**config.mk**
```make
export PLATFORM = ihp-sg13g2
export DESIGN_NAME = instr_fetch_unit
export DESIGN_NICKNAME = d
export VERILOG_FILES = /design/src/rtl/instr_fetch_unit.sv
export SDC_FILE = /design/constraint.sdc
export NUM_CORES = 1
export LEC_CHECK = 0
export BUFFER_PORTS_ARGS = -buffer_cell sg13g2_buf_2
export CORE_MARGIN = 20
export CORE_UTILIZATION = 57
export CTS_BUF_LIST = sg13g2_buf_4
export DETAILED_ROUTE_END_ITERATION = 8
export PLACE_DENSITY = 0.88
export SYNTH_ARGS = -nofsm -noshare
export SYNTH_HDL_FRONTEND = slang
export SYNTH_SLANG_ARGS = --single-unit
```
**constraint.sdc**
```tcl
create_clock -name clk -period 6.8 [get_ports clk]
set_clock_uncertainty 0.2 [all_clocks]
set_input_delay 1.02 -clock clk [delete_from_list [all_inputs] [get_ports clk]]
set_output_delay 1.02 -clock clk [all_outputs]
set_load 0.01 [all_outputs]
```
**src/rtl/instr_fetch_unit.sv**
```systemverilog
// ---------------------------------------------------------------------------
// instr_fetch_unit
//
// Instruction fetch stage. Owns the fetch program counter (pc_q), drives it
// to the word-addressed instruction memory and registers the returned word
// together with its address at the IF/ID boundary.
//
// Ports
//   clk              rising-edge clock
//   reset            asynchronous, active-high reset
//   A                fetch address to instruction memory (always pc_q)
//   RD               instruction word returned combinationally for A
//   stall            hold fetch and IF/ID registers this cycle
//   redirect_valid   load redirect_target into pc_q (flushes instr_valid)
//   redirect_target  new fetch address
//   instr            registered fetched instruction
//   pc               registered address of instr
//   pc_plus4         registered pc + 4
//   instr_valid      instr/pc hold a real fetch
//   fetch_fault      sticky: an illegal fetch address halted the unit
//
// Configuration
//   IFU_BOUNDS_CHECK_EN  when defined, addresses >= IMEM_WORDS*4 are also
//                        treated as illegal and halt the unit. Otherwise only
//                        misaligned addresses fault.
// ---------------------------------------------------------------------------
module instr_fetch_unit #(
    parameter logic [31:0] RESET_PC   = 32'h0000_0000,
    parameter int unsigned IMEM_WORDS = 32
) (
    input  logic        clk,
    input  logic        reset,
    output logic [31:0] A,
    input  logic [31:0] RD,
    input  logic        stall,
    input  logic        redirect_valid,
    input  logic [31:0] redirect_target,
    output logic [31:0] instr,
    output logic [31:0] pc,
    output logic [31:0] pc_plus4,
    output logic        instr_valid,
    output logic        fetch_fault
);

    typedef enum logic [1:0] {
        IDLE = 2'd0,
        RUN  = 2'd1,
        HALT = 2'd2
    } state_t;

    localparam logic [31:0] NOP_INSTR = 32'h0000_0013;

`ifdef IFU_BOUNDS_CHECK_EN
    localparam logic [31:0] IMEM_BYTES = 32'(IMEM_WORDS) * 32'd4;
`endif

    state_t      state_q,       state_d;
    logic [31:0] pc_q,          pc_d;
    logic [31:0] instr_q,       instr_d;
    logic [31:0] id_pc_q,       id_pc_d;
    logic [31:0] id_pc_plus4_q, id_pc_plus4_d;
    logic        instr_valid_q, instr_valid_d;
    logic        fetch_fault_q, fetch_fault_d;
    logic        illegal_s;
    logic [31:0] pc_next_s;

    // Fetch address legality: misalignment always, range only when enabled.
    function automatic logic is_illegal(input logic [31:0] addr);
`ifdef IFU_BOUNDS_CHECK_EN
        return (addr[1:0] != 2'b00) || (addr >= IMEM_BYTES);
`else
        return (addr[1:0] != 2'b00);
`endif
    endfunction

    assign illegal_s = is_illegal(pc_q);
    // Wraps modulo 2^32 by construction.
    assign pc_next_s = pc_q + 32'd4;

    // Next-state and next-register values for the fetch FSM.
    always_comb begin
        state_d       = state_q;
        pc_d          = pc_q;
        instr_d       = instr_q;
        id_pc_d       = id_pc_q;
        id_pc_plus4_d = id_pc_plus4_q;
        instr_valid_d = instr_valid_q;
        fetch_fault_d = fetch_fault_q;

        case (state_q)
            IDLE: begin
                // No capture yet; a redirect still lands so the first fetch
                // comes from the target.
                if (redirect_valid) begin
                    pc_d = redirect_target;
                end else begin
                    pc_d = pc_q;
                end
                instr_valid_d = 1'b0;
                state_d       = RUN;
            end
            RUN: begin
                if (redirect_valid) begin
                    // Flush: the word on RD belongs to the old stream.
                    pc_d          = redirect_target;
                    instr_valid_d = 1'b0;
                end else if (stall) begin
                    state_d = RUN;
                end else if (illegal_s) begin
                    instr_valid_d = 1'b0;
                    fetch_fault_d = 1'b1;
                    state_d       = HALT;
                end else begin
                    instr_d       = RD;
                    id_pc_d       = pc_q;
                    id_pc_plus4_d = pc_next_s;
                    instr_valid_d = 1'b1;
                    pc_d          = pc_next_s;
                end
            end
            HALT: begin
                // Frozen until reset; inputs are ignored.
                instr_valid_d = 1'b0;
                fetch_fault_d = 1'b1;
                state_d       = HALT;
            end
            default: begin
                // Unreachable encoding: stop fetching and flag it.
                instr_valid_d = 1'b0;
                fetch_fault_d = 1'b1;
                state_d       = HALT;
            end
        endcase
    end

    // State and IF/ID register bank with asynchronous reset.
    always_ff @(posedge clk or posedge reset) begin
        if (reset) begin
            state_q       <= IDLE;
            pc_q          <= RESET_PC;
            instr_q       <= NOP_INSTR;
            id_pc_q       <= 32'h0000_0000;
            id_pc_plus4_q <= 32'h0000_0000;
            instr_valid_q <= 1'b0;
            fetch_fault_q <= 1'b0;
        end else begin
            state_q       <= state_d;
            pc_q          <= pc_d;
            instr_q       <= instr_d;
            id_pc_q       <= id_pc_d;
            id_pc_plus4_q <= id_pc_plus4_d;
            instr_valid_q <= instr_valid_d;
            fetch_fault_q <= fetch_fault_d;
        end
    end

    assign A           = pc_q;
    assign instr       = instr_q;
    assign pc          = id_pc_q;
    assign pc_plus4    = id_pc_plus4_q;
    assign instr_valid = instr_valid_q;
    assign fetch_fault = fetch_fault_q;

endmodule

```
==> results_dict.tcl, run 1 <==
set metrics [dict create \
    vdd_drop_max_mv 4.97 \
    clk_pin_slew_worst_paths_ns 0.03 \
    clkLatencyLatePin_ns 0.38 \
    synth_area_leaders "dfrbpq_1 (58%), o21ai_1 (8.3%), mux2_1 (6.1%)" \
    violations "max-fanout violations" \
    core_area_um2 18300 \
    syn_inst 586 \
    critPathMaxFanout 8 \
    max-slew-margin-rel_pct 85.3 \
    dieArea_um2 31900 \
    gp_congestion 0.555 \
    io_pins 198 \
    ff2ff_setup_slack_ns 4.84 \
    drtIter0Drc 393 \
    synth_nets 654 \
    cts_max_level 5 \
    synth-main-ff-cell "dfrbpq_1" \
    power_leakage_nw 395 \
    yosys.area.top_type "dfrbpq_1" \
    layout.nets 920 \
    grt_pass1_vias 5440 \
    synth.avg_cell_area_um2 18.7 \
    chipWidth_um 179 \
    drc 0 \
    period_needed_ns 2.32 \
    area_growth_syn_to_layout_pct 23.4 \
    cts_buffer_depth 3 \
    grt_use_total_pct 10.6 \
    ys_types 27 \
    fin_crit_sh_pct 34.2 \
    hold_buffers 0 \
    hold_slack_ns 0.0854 \
    synth_xor_area_share_pct 3.85 \
    avgRoutedWirePerCell_um 29.8 \
    yosys.area_share.simple_pct 13.1 \
    clock_sinks 130 \
    hold_depth 2 \
    drt_wl_total_um 25400 \
    grt_pass1_wl_um 38400 \
    netlist.area_leader.share_pct 58.2 \
    cap_violations 0 \
    final.setup.tns_ns 0 \
    cts_resized 0 \
    ys_seq_area_share_pct 58.2 \
    cts_tree "built" \
    required_ns 6.85 \
    numCtsBuffers 49 \
    synth_compound_area_share_pct 13.0 \
    cp_slowest_stage_delay_ns 0.19 \
    grt_antenna_before_repair 0 \
    cts-root-buf "buf_4" \
    p_per_area_nw_per_um2 208 \
    via_per_inst 6.29 \
    num_vias 5358 \
    reg2regPathDepth 6 \
    syn_area_um2 10900 \
    crit_slowest_cell "buf_1" \
    crit_arrival_ns 2.37 \
    ys_warn_count 1 \
    overflow 0 \
    criticalPathCategory "input pin to flop" \
    ant_nets 0 \
    rsz0062_at_grt "false" \
    fmax_mhz 430 \
    slew_viol_final 0 \
    worstSetupEndpointType "flop" \
    row_count 35 \
    dp_hpwl_um 20200 \
    nWellTaps 0 \
    hold_violations 0 \
    synth.mux.area_fraction_pct 6.14 \
    setup_viol 0 \
    hp-start "pc[30]" \
    drive_gt1_share_pct 29.6 \
    grt_max_degree 17 \
    synth_comb_area_leader "simple AND/OR/NAND/NOR gates" \
    fill_cells 785 \
    drtPass1Iterations 5 \
    post-cts-setup-buffer-count 0 \
    critical-path-top-cell-by-count "buf_1" \
    startpoint_type "input pin" \
    drv_fanout 1 \
    min_to "pc[30]" \
    start_util_pct 59.8 \
    ys_seq_elements 130 \
    worstReg2RegStart "A[4]" \
    status "finished with violations" \
    reg2reg_to "A[31]" \
    die_height_um 179 \
    hold_path_class "flop to flop" \
    n_antenna_cell 0 \
    io_buffers 197 \
    worst_pin_slew_ns 0.369 \
    path_cells "buf_2 -> nor2_1 -> nand3_1 -> buf_1 -> buf_1 -> buf_1 -> buf_1 -> buf_1 -> mux2_1" \
]
per-stage QoR:
stage	total power [mW]	setup WS [ns]	cell area [µm²]	std cells	util, %
2_1_floorplan	1.99	3.15	10900	586	-
3_3_place_gp	2.32	4.22	12800	801	69.9
3_5_place_dp	2.36	4.14	12800	801	69.9
4_1_cts	2.82	4.50	13500	852	73.8
5_1_grt	2.94	4.39	13500	852	73.8
6_report	2.81	4.48	13500	852	73.8
state kept, by name, summed over array words and instances, names as in the netlist:
register / count
fetch_fault: 1
state_q: 2
instr_valid: 1
pc_plus4: 30
pc: 32
instr: 32
A: 32
power by group:
part	internal (mW)	switching [mW]	total (mW)
combinational	0.319	0.400	0.720
clock	0.263	0.200	0.464
sequential	1.47	0.162	1.63
total	2.05	0.763	2.81
cell families (layout without fill, tap and decap cells):
kind of cell | after synthesis | after routing
AND/OR/NAND/NOR | 160 | 160
AO/OA/AOI/OAI | 146 | 146
flip-flops | 130 | 130
buffers and inverters | 84 | 350
multiplexers | 37 | 37
XOR/XNOR | 29 | 29
cells in the final DEF, fill, tap and decap left out:
cell,synthesis,routed
buf_2,4,197
dfrbpq_1,130,130
o21ai_1,100,100
nand2_1,78,78
buf_1,43,70
buf_4,1,49
mux2_1,37,37
inv_1,32,34
xnor2_1,26,26
a22oi_1,25,25
nor2_1,21,21
a21o_1,14,14
nand3_1,10,10
nand4_1,10,10
and4_1,8,8
nor3_1,8,8
a21oi_1,7,7
nor4_2,6,6
and2_1,5,5
nand2b_1,4,4
and3_1,3,3
xor2_1,3,3
nor2b_1,2,2
or2_1,2,2
nor4_1,2,2
or4_1,1,1
worst max path at each step:
| stage | to | from | cells after the start |
|---|---|---|---|
| final | instr[15] | redirect_valid | 9 |
| after global routing | A[11] | stall | 9 |
| after CTS | instr[15] | redirect_valid | 9 |
| after detailed placement | instr[15] | redirect_valid | 9 |
| after global placement | instr[16] | stall | 9 |
| after floorplan | A[0] | reset | 1 |
cells in the mapped netlist, types with 3 or more instances:
master    instances
a21oi_1           7
nand3_1          10
nor4_2            6
nand2_1          78
a22oi_1          25
xnor2_1          26
nand2b_1          4
dfrbpq_1        130
buf_1            43
and4_1            8
xor2_1            3
nor2_1           21
a21o_1           14
buf_8             4
mux2_1           37
o21ai_1         100
buf_2             4
and2_1            5
nand4_1          10
nor3_1            8
inv_1            32
and3_1            3
routing by layer:
| layer | share of wire [%] | routed length [µm] | track usage (%) |
|---|---|---|---|
| Metal4 | 3.7 | 941 | 0.0573 |
| Metal3 | 45 | 11500 | 16.7 |
| Metal5 | 0 | 0 | 0 |
| Metal2 | 51 | 13000 | 26.9 |
area by class of cell:
class,count,area [µm²],area share (%)
Timing Repair Buffer,267,2300,17.0
Inverter,32,174,1.29
Clock buffer,49,711,5.27
Multi-Input combinational cell,372,3940,29.2
Clock inverter,2,10.9,0.0806
Sequential cell,130,6370,47.2
worst max-delay path: cells and delay by family:
kind          cells  cell delay (ns)
buf+inv           6             0.91
simple gates      2             0.28
mux               1             0.16
(Power assumes the default switching activity.)
==> run 2: changes to the inputs <==
- CORE_UTILIZATION: 57 -> 53
- PLACE_DENSITY: 0.88 -> 0.83
- clock period: 6.8 -> 2.4 ns (I/O delays scaled with it)
==> results_dict.tcl, run 2 (synthesized netlist as in run 1, its figures left out) <==
set metrics [dict create \
    max-slew-margin-rel_pct 85.6 \
    power.total_mw 8.03 \
    dieArea_um2 33700 \
    setup_viol 0 \
    drive_gt1_share_pct 28.9 \
    row_count 37 \
    grt_use_total_pct 10.8 \
    clkLatencyLatePin_ns 0.39 \
    io_buffers 197 \
    required_ns 2.43 \
    clock_sinks 130 \
    fin_crit_sh_pct 80.1 \
    hp-start "redirect_target[4]" \
    numCtsBuffers 49 \
    violations "max-fanout violations" \
    dp_hpwl_um 20300 \
    drtIter0Drc 248 \
    critPathMaxFanout 8 \
    nWellTaps 0 \
    hold_path_class "input pin to flop" \
    grt_pass1_vias 5509 \
    drtPass1Iterations 4 \
    p_per_area_nw_per_um2 565 \
    cts_max_level 5 \
    grt_antenna_before_repair 0 \
    clk_pin_slew_worst_paths_ns 0.04 \
    ant_nets 0 \
    chipWidth_um 184 \
    metal3WireLength_um 12100 \
    die_height_um 184 \
    worstSetupEndpointType "flop" \
    via_per_inst 6.08 \
    period_needed_ns 1.92 \
    hold_violations 0 \
    io_pins 198 \
    cts_buffer_depth 3 \
    drv_fanout 1 \
    reg2reg_to "A[19]" \
    n_antenna_cell 0 \
    area_growth_syn_to_layout_pct 29.9 \
    layout.nets 968 \
    criticalPathCategory "flop to flop" \
    mostFrequentLayoutCell "buf_2" \
    layout_common_cells "buf_2 (203), dfrbpq_1 (130), o21ai_1 (100)" \
    hold_slack_ns 0.0225 \
    wl_metal2_um 14900 \
    num_vias 5472 \
    gp_congestion 0.593 \
    start_util_pct 54.5 \
    crit_arrival_ns 1.96 \
    drc 0 \
    min_to "A[4]" \
    reg2regPathDepth 6 \
    startpoint_type "flop" \
    cts_tree "built" \
    cts-root-buf "buf_4" \
    fill_cells 873 \
    cts_resized 0 \
    grt_max_degree 17 \
    rsz0062_at_grt "false" \
    cap_violations 0 \
    power_leakage_nw 478 \
    drt_wl_total_um 27600 \
    status "finished with violations" \
    fmax_mhz 520 \
    vdd_drop_max_mv 4.70 \
    core_area_um2 20100 \
    hold_depth 3 \
    ff2ff_setup_slack_ns 0.48 \
    final.setup.tns_ns 0 \
    worstReg2RegStart "A[4]" \
    worst_pin_slew_ns 0.362 \
    avgRoutedWirePerCell_um 30.7 \
    grt_pass1_wl_um 40900 \
    overflow 0 \
    slew_viol_final 0 \
    final_util_pct 70.8 \
    route.metal4.wl_um 652 \
]
[run 2: changes by cell type in the layout (fill, tap and decap cells not counted)]
| cell | change |
|---|---|
| buf_2 | +6 |
| inv_2 | +1 |
| inv_1 | -1 |
| buf_1 | +4 |
| dlygate4sd3_1 | +37 |
| buf_8 | +1 |
[run 2: timing repair]
action | 4_1_cts | 5_1_grt
hold endpoints to repair | 35 | 2
setup buffers | 0 | 0
hold buffers | 35 | 2
[run 2: report_power, final]
| part | internal [mW] | switching (mW) |
|---|---|---|
| combinational | 0.945 | 1.15 |
| sequential | 4.15 | 0.455 |
| clock | 0.745 | 0.579 |
| total | 5.84 | 2.18 |
[run 2: area by class of cell]
type / count / area [µm²] / area share, %
flip-flops and latches: 130 / 6370 / 44.8
multi-input cells: 372 / 3940 / 27.7
repair buffers: 315 / 3010 / 21.1
clock buffers: 49 / 711 / 5.00
inverters: 32 / 176 / 1.24
clock inverters: 2 / 10.9 / 0.0766
[run 2: worst max-delay path, stage by stage, from the launching register on]
cell and delay [ns]:
dfrbpq_1 0.26, and4_1 0.28, nand4_1 0.28, buf_1 0.24
nor3_1 0.28, a21o_1 0.19, a22oi_1 0.06
[run 2: stage by stage]
stage	worst slack [ns]	cell area [µm²]	std cells
detailed placement	0.527	12900	812
finish	0.477	14200	900
global route	0.316	14200	900
global placement	0.580	12900	812
floorplan	0.495	10900	586
CTS	0.492	14200	898
[run 2: layer usage]
| metal | vias to the layer above | track usage [%] | share of wire [%] |
|---|---|---|---|
| Metal2 | 2593 | 28.6 | 54 |
| Metal3 | 134 | 16.1 | 44 |
| Metal5 | - | 0 | 0 |
| Metal4 | 0 | 0 | 2.4 |
| Metal1 | 2745 | - | - |
[run 2: how the worst max path moves through the flow]
stage,start,end
3_5_place_dp,A[4],A[24]
2_1_floorplan,reset,A[0]
5_1_grt,A[4],pc_plus4[20]
3_3_place_gp,A[4],A[20]
4_1_cts,A[4],A[19]
6_report,A[4],A[19]
